**src/rtl/trace_capture_unit.sv**
```systemverilog
// Cycle-trace unit for the single-cycle MIPS core: timestamps retired instructions
// into a circular record buffer, with trigger, filter, cycle budget and dump strobe.
module trace_capture_unit #(
  parameter int DATA_W      = 32,
  parameter int DEPTH       = 16,
  parameter int CYCLE_LIMIT = 20,
  parameter int DUMP_PERIOD = 5,
  parameter int WRAP        = 1,
  localparam int REC_W      = 16 + 3*DATA_W + 8,
  localparam int CNT_W      = $clog2(DEPTH+1)
) (
  input  logic              clk,
  input  logic              reset,
  input  logic              arm,
  input  logic              trig_en,
  input  logic [DATA_W-1:0] trig_pc,
  input  logic [1:0]        filter,
  input  logic              retire,
  input  logic [DATA_W-1:0] pc,
  input  logic [DATA_W-1:0] instr,
  input  logic [DATA_W-1:0] wr_data,
  input  logic [4:0]        wr_reg,
  input  logic              reg_write,
  input  logic              mem_read,
  input  logic              mem_write,
  input  logic              rd_en,
  output logic              rd_valid,
  output logic [REC_W-1:0]  rd_data,
  output logic [CNT_W-1:0]  count,
  output logic              overflow,
  output logic [15:0]       cycle_count,
  output logic              dump_pulse,
  output logic              halt,
  output logic [1:0]        state
);

  localparam int PTR_W = $clog2(DEPTH);
  localparam logic [15:0] LIMIT = 16'(CYCLE_LIMIT);
  localparam logic [15:0] DUMP_DIV = 16'((DUMP_PERIOD == 0) ? 1 : DUMP_PERIOD);
  localparam logic [CNT_W-1:0] FULL_CNT = CNT_W'(DEPTH);

  typedef enum logic [1:0] {
    IDLE    = 2'd0,
    ARMED   = 2'd1,
    CAPTURE = 2'd2,
    DONE    = 2'd3
  } state_t;

  state_t state_q, state_d;

  logic [REC_W-1:0] mem [DEPTH];
  logic [PTR_W-1:0] wptr, rptr;
  logic [REC_W-1:0] rec;
  logic [15:0]      cc_next;
  logic             traced, keep, store, pop, full, write_en, limit_hit, dump_hit;

  assign state = state_q;

  always_comb begin
    rec       = {cycle_count, pc, instr, reg_write, mem_write, mem_read, wr_reg, wr_data};
    cc_next   = cycle_count + 16'd1;
    limit_hit = (CYCLE_LIMIT != 0) && (cc_next == LIMIT);
    dump_hit  = (DUMP_PERIOD != 0) && (cc_next != 16'd0) && ((cc_next % DUMP_DIV) == 16'd0);
    traced    = 1'b0;
    if (!arm && retire) begin
      if (state_q == ARMED)        traced = !trig_en || (pc == trig_pc);
      else if (state_q == CAPTURE) traced = 1'b1;
    end
    keep  = (filter == 2'b00) || (filter[0] && reg_write) ||
            (filter[1] && (mem_read || mem_write));
    store = traced && keep;
    full  = (count == FULL_CNT);
    pop   = !arm && rd_en && (count != '0);
    // A pop frees a slot in the same cycle, so a full buffer still accepts the store.
    write_en = store && (!full || pop || (WRAP != 0));
    state_d = state_q;
    if (arm)         state_d = ARMED;
    else if (traced) state_d = limit_hit ? DONE : CAPTURE;
  end

  always_ff @(posedge clk or negedge reset) begin
    if (!reset) state_q <= IDLE;
    else        state_q <= state_d;
  end

  always_ff @(posedge clk) begin
    if (write_en) mem[wptr] <= rec;
  end

  always_ff @(posedge clk or negedge reset) begin
    if (!reset) begin
      wptr        <= '0;
      rptr        <= '0;
      count       <= '0;
      cycle_count <= '0;
      overflow    <= 1'b0;
      halt        <= 1'b0;
      rd_valid    <= 1'b0;
      rd_data     <= '0;
      dump_pulse  <= 1'b0;
    end else if (arm) begin
      wptr        <= '0;
      rptr        <= '0;
      count       <= '0;
      cycle_count <= '0;
      overflow    <= 1'b0;
      halt        <= 1'b0;
      rd_valid    <= 1'b0;
      rd_data     <= '0;
      dump_pulse  <= 1'b0;
    end else begin
      rd_valid   <= pop;
      if (pop) rd_data <= mem[rptr];
      dump_pulse <= traced && dump_hit;
      if (traced) begin
        cycle_count <= cc_next;
        if (limit_hit) halt <= 1'b1;
      end
      if (write_en) wptr <= wptr + 1'b1;
      // An overwrite at full without a pop discards the oldest entry.
      if (pop || (write_en && full)) rptr <= rptr + 1'b1;
      if (write_en && !pop && !full) count <= count + 1'b1;
      else if (pop && !write_en)     count <= count - 1'b1;
      if (store && full && !pop) overflow <= 1'b1;
    end
  end

endmodule

```
**config.mk**
```make
export PLATFORM = asap7
export DESIGN_NAME = trace_capture_unit
export DESIGN_NICKNAME = d
export VERILOG_FILES = /design/src/rtl/trace_capture_unit.sv
export SDC_FILE = /design/constraint.sdc
export NUM_CORES = 2
export LEC_CHECK = 0
export BUFFER_PORTS_ARGS = -buffer_cell BUFx4_ASAP7_75t_R
export CORE_ASPECT_RATIO = 0.5
export CORE_UTILIZATION = 30
export CORNER = TC
export CTS_CLUSTER_SIZE = 14
export DETAILED_ROUTE_END_ITERATION = 10
export PLACE_DENSITY = 0.46
export SYNTH_ARGS = -nofsm -noshare
export SYNTH_HDL_FRONTEND = slang
export SYNTH_SLANG_ARGS = --single-unit
```
**constraint.sdc**
```tcl
# times in ps, capacitances in fF
create_clock -name clk -period 1505 [get_ports clk]
set_input_delay 75.25 -clock clk [delete_from_list [all_inputs] [get_ports clk]]
set_output_delay 75.25 -clock clk [all_outputs]
set_load 0.5 [all_outputs]
```
==> summary.md <==
| Metric | Value |
|---|---|
| Post-Syn Instances | `11400` |
| Post-synth cell types | `41` |
| Critical Path End Type | `flop` |
| P_leak | `about 1500 nW` |
| WL per Instance | `approximately 3.2 µm` |
| Drt total wl | `roughly 39 mm` |
| Status | `complete, no violations` |
| Fmax | `between 1000 and 1500 MHz` |
| RSZ-0062 raised after global routing | `no` |
| Vias per Instance | `8.21` |
| CTS tree | `done` |
| Setup TNS Final | `0 ps` |
| Count leader, synth | `DFFHQNx1` |
| Syn avg cell area | `approximately 0.12 µm²` |
| Final Max Tran Viols | `0` |
| Hold Buf Count CTS | `327` |
| Chip width | `just under 100 µm` |
| Nets@finish | `11600` |
| FFs w/ async S/R, synth | `7.47%` |
| Ant. Diodes | `0` |
| Least-Margin Pin Slew | `301 ps` |
| Crit path required time | `1616 ps` |
| Reg clk slew, reported paths | `13 ps` |
| I/O Buffers | `290` |
| Crit path from | `pc[12]` |
| Core area | `4690 µm²` |
| Switch share | `about a quarter` |
| #FFs+latches synth | `2075` |
| Critical R2R Launch | `cycle_count[12]$_DFFE_PN0P_` |
| Min-delay src | `instr[3]` |
| Crit path launch type | `input pin` |
| Final min period | `924 ps` |
| Commonest cells in the netlist | `1920 x DFFHQNx1, 1872 x AO21x1, 1127 x INVx1` |
| Clk_skew | `11.6 ps` |
| Overflow after GRT | `0` |
| Clock sink count | `~2100` |
| Seq pwr share | `between 30% and 40%` |
| Pin count of the biggest net entering global routing | `124` |
| Vias | `100000` |
| Hold WC Path Type | `input pin to flop` |
| GPL Wtd Cong | `between 0.5 and 0.6` |
| Hpwl dp | `between 20 and 25 mm` |
| Post-route DRC | `0` |
| Register area share after synthesis | `roughly 44%` |
| Placed cell areas | `between 1000 and 1500 µm²` |
| Number of global-route vias before repair | `86700` |
| Sw power | `between 0.001 and 0.0015 W` |
| Pwr dens | `3230 nW/µm²` |
| TritonCTS Buffers | `174` |
| Postcts setup bufs | `0` |
| Combinational fraction of design power | `roughly 25%` |
| Slew HR | `between 6 and 7%` |
| Die height | `50.6 µm` |
| TritonRoute pass-1 iters | `4` |
| Insertion delay of the later-clocked pin in the worst-skew pair | `133 ps` |
| Util after Layout | `approximately 32%` |
| Post-cts resize count | `0` |
| Fin crit share | `just over 60%` |
| Synth top area share | `39.5%` |
| Main synth FF type | `DFFHQNx1` |
| # rows | `~180` |
| First-pass GRT wire length | `55.6 mm` |
| Final hold vios | `0` |
| Top Ports | `291` |
| Crit path DAT | `1036 ps` |
| Post-DRT Antenna Nets | `0` |
| H-tree depth | `4` |
| FILL cells | `21600` |
| Final setup violation count | `0` |
| Die Area | `~5000 µm²` |
| Global Route Usage Sum | `a little under a tenth` |
| Clock share of power | `between 30% and 40%` |
| Area growth syn-to-layout | `7.54%` |
| Yosys warns | `1` |
| Critical path fanouts, max | `55` |
| Fraction of layout cells with a size suffix above 1 | `between 20% and 30%` |
| Starting DRT DRC Count | `2199` |
| Leading area contributor after synthesis | `DFFHQNx1` |
| Finished layout cell area | `1520 µm²` |
| Cell Area, Synth | `1420 µm²` |
| Setup CP Type | `input pin to flop` |
| Initial Util | `a little under a third` |
| Peak supply drop | `between 1 and 1.5 mV` |
| Worst-case clock buffer depth | `4` |
| Synth area leaders | `DFFHQNx1 40%, AO21x1 12%, OA211x2 8.1%` |
| Total of max-cap violations | `0` |
| Int Pwr | `between 0.003 and 0.004 W` |
| CTS root buf | `BUFx24` |
-- layout by cell type (no fill, tap or decap), drive strengths merged, types with 23 or more instances in the layout --
master,instances
DFFASRHQN,155
OR3,576
XOR2,31
AO21,1872
XNOR2,24
OA21,401
AND2,760
NOR2,982
TIEHI,155
OR2,37
BUF,1010
INV,1128
AND3,261
OR4,23
DFFHQN,1920
NAND2,1111
OA211,980
-- worst paths after layout --
| kind | to | slack, ps | cells after the start |
|---|---|---|---|
| max | mem[5][43]$_DFFE_PP_ | 581 | 20 |
| min | mem[2][43]$_DFFE_PP_ | 34 | 4 |
| max reg2reg | dump_pulse$_DFF_PN0_ | 614 | 16 |
| min reg2reg | mem[5][46]$_DFFE_PP_ | 65 | 2 |
| max in group asynchronous | rd_data[103]$_DFFE_PN0P_ | 1140 | 10 |
| min in group asynchronous | rd_data[40]$_DFFE_PN0P_ | 46 | 7 |
-- per-stage QoR --
step / worst slack [ps] / hold slack, ps / cells / total power (W)
floorplan: 791 / 54.1 / 11600 / 0.00292
global placement: 542 / 59.3 / 11600 / 0.00311
detailed placement: 536 / 59.7 / 11600 / 0.00311
CTS: 616 / 0.0757 / 12200 / 0.00494
global route: 565 / 16.6 / 12200 / 0.00505
finish: 581 / 33.9 / 12200 / 0.00491
-- kinds of logic after synthesis --
| family | count (synthesis) | synth area share (%) |
|---|---|---|
| AO/OA/AOI/OAI | 3326 | 23.3 |
| XOR/XNOR | 55 | 0.623 |
| AND/OR/NAND/NOR | 3794 | 23.6 |
| adder cells (fa/ha/maj) | 3 | 0.0381 |
| other | 1 | 0.00309 |
| buffers and inverters | 2142 | 8.75 |
| flip-flops | 2075 | 43.7 |
-- power groups by stage --
| stage | Combinational (W) | Sequential (W) | Clock (W) |
|---|---|---|---|
| 2_1_floorplan | 0.00103 | 0.00189 | 0 |
| 3_3_place_gp | 0.00122 | 0.00190 | 0 |
| 3_5_place_dp | 0.00121 | 0.00190 | 0 |
| 4_1_cts | 0.00124 | 0.00185 | 0.00185 |
| 5_1_grt | 0.00129 | 0.00185 | 0.00190 |
| 6_report | 0.00123 | 0.00185 | 0.00183 |
-- area by class of cell --
type                       instances  area, µm²  area share, %
inverter                        1127       49.5           3.25
timing repair buffer             788       74.8           4.91
sequential                      2075        619           40.6
clock inverter                     3      0.846         0.0555
clock buffer                     222       80.3           5.28
multi-input combinational       7178        673           44.2
tap                              629       18.3           1.20
tie                              155       6.78          0.445
-- layer usage --
layer / global-route usage [%] / vias up / wire [µm]
M1: - / 37500 / -
M3: 17.9 / 3907 / 18200
M5: 1.17 / 4 / 753
M4: 1.40 / 610 / 2200
M2: 23.6 / 57900 / 18200
M7: 0 / - / 0
M6: 0 / 0 / 0
-- registers in the layout, indices dropped and copies added, names as in the netlist --
name,cells
state,2
mem,1920
dump_pulse,1
rptr,4
rd_valid,1
rd_data,120
overflow,1
halt,1
cycle_count,16
count,5
wptr,4
-- critical path: stages --
cell and delay [ps]:
BUFx2 15, BUFx2 18, BUFx4 26, XOR2x2 30, OR4x1 46, OR5x1 49
OR4x1 50, OAI21x1 39, AND3x1 32, AO21x1 48, AND3x1 45, NAND2x1 43
OR3x1 69, BUFx3 61, NOR2x1 77, BUFx10 50, BUFx24 30, BUFx24 52
AND2x2 44, AO21x1 16
Power figures use the tool's default switching activity.
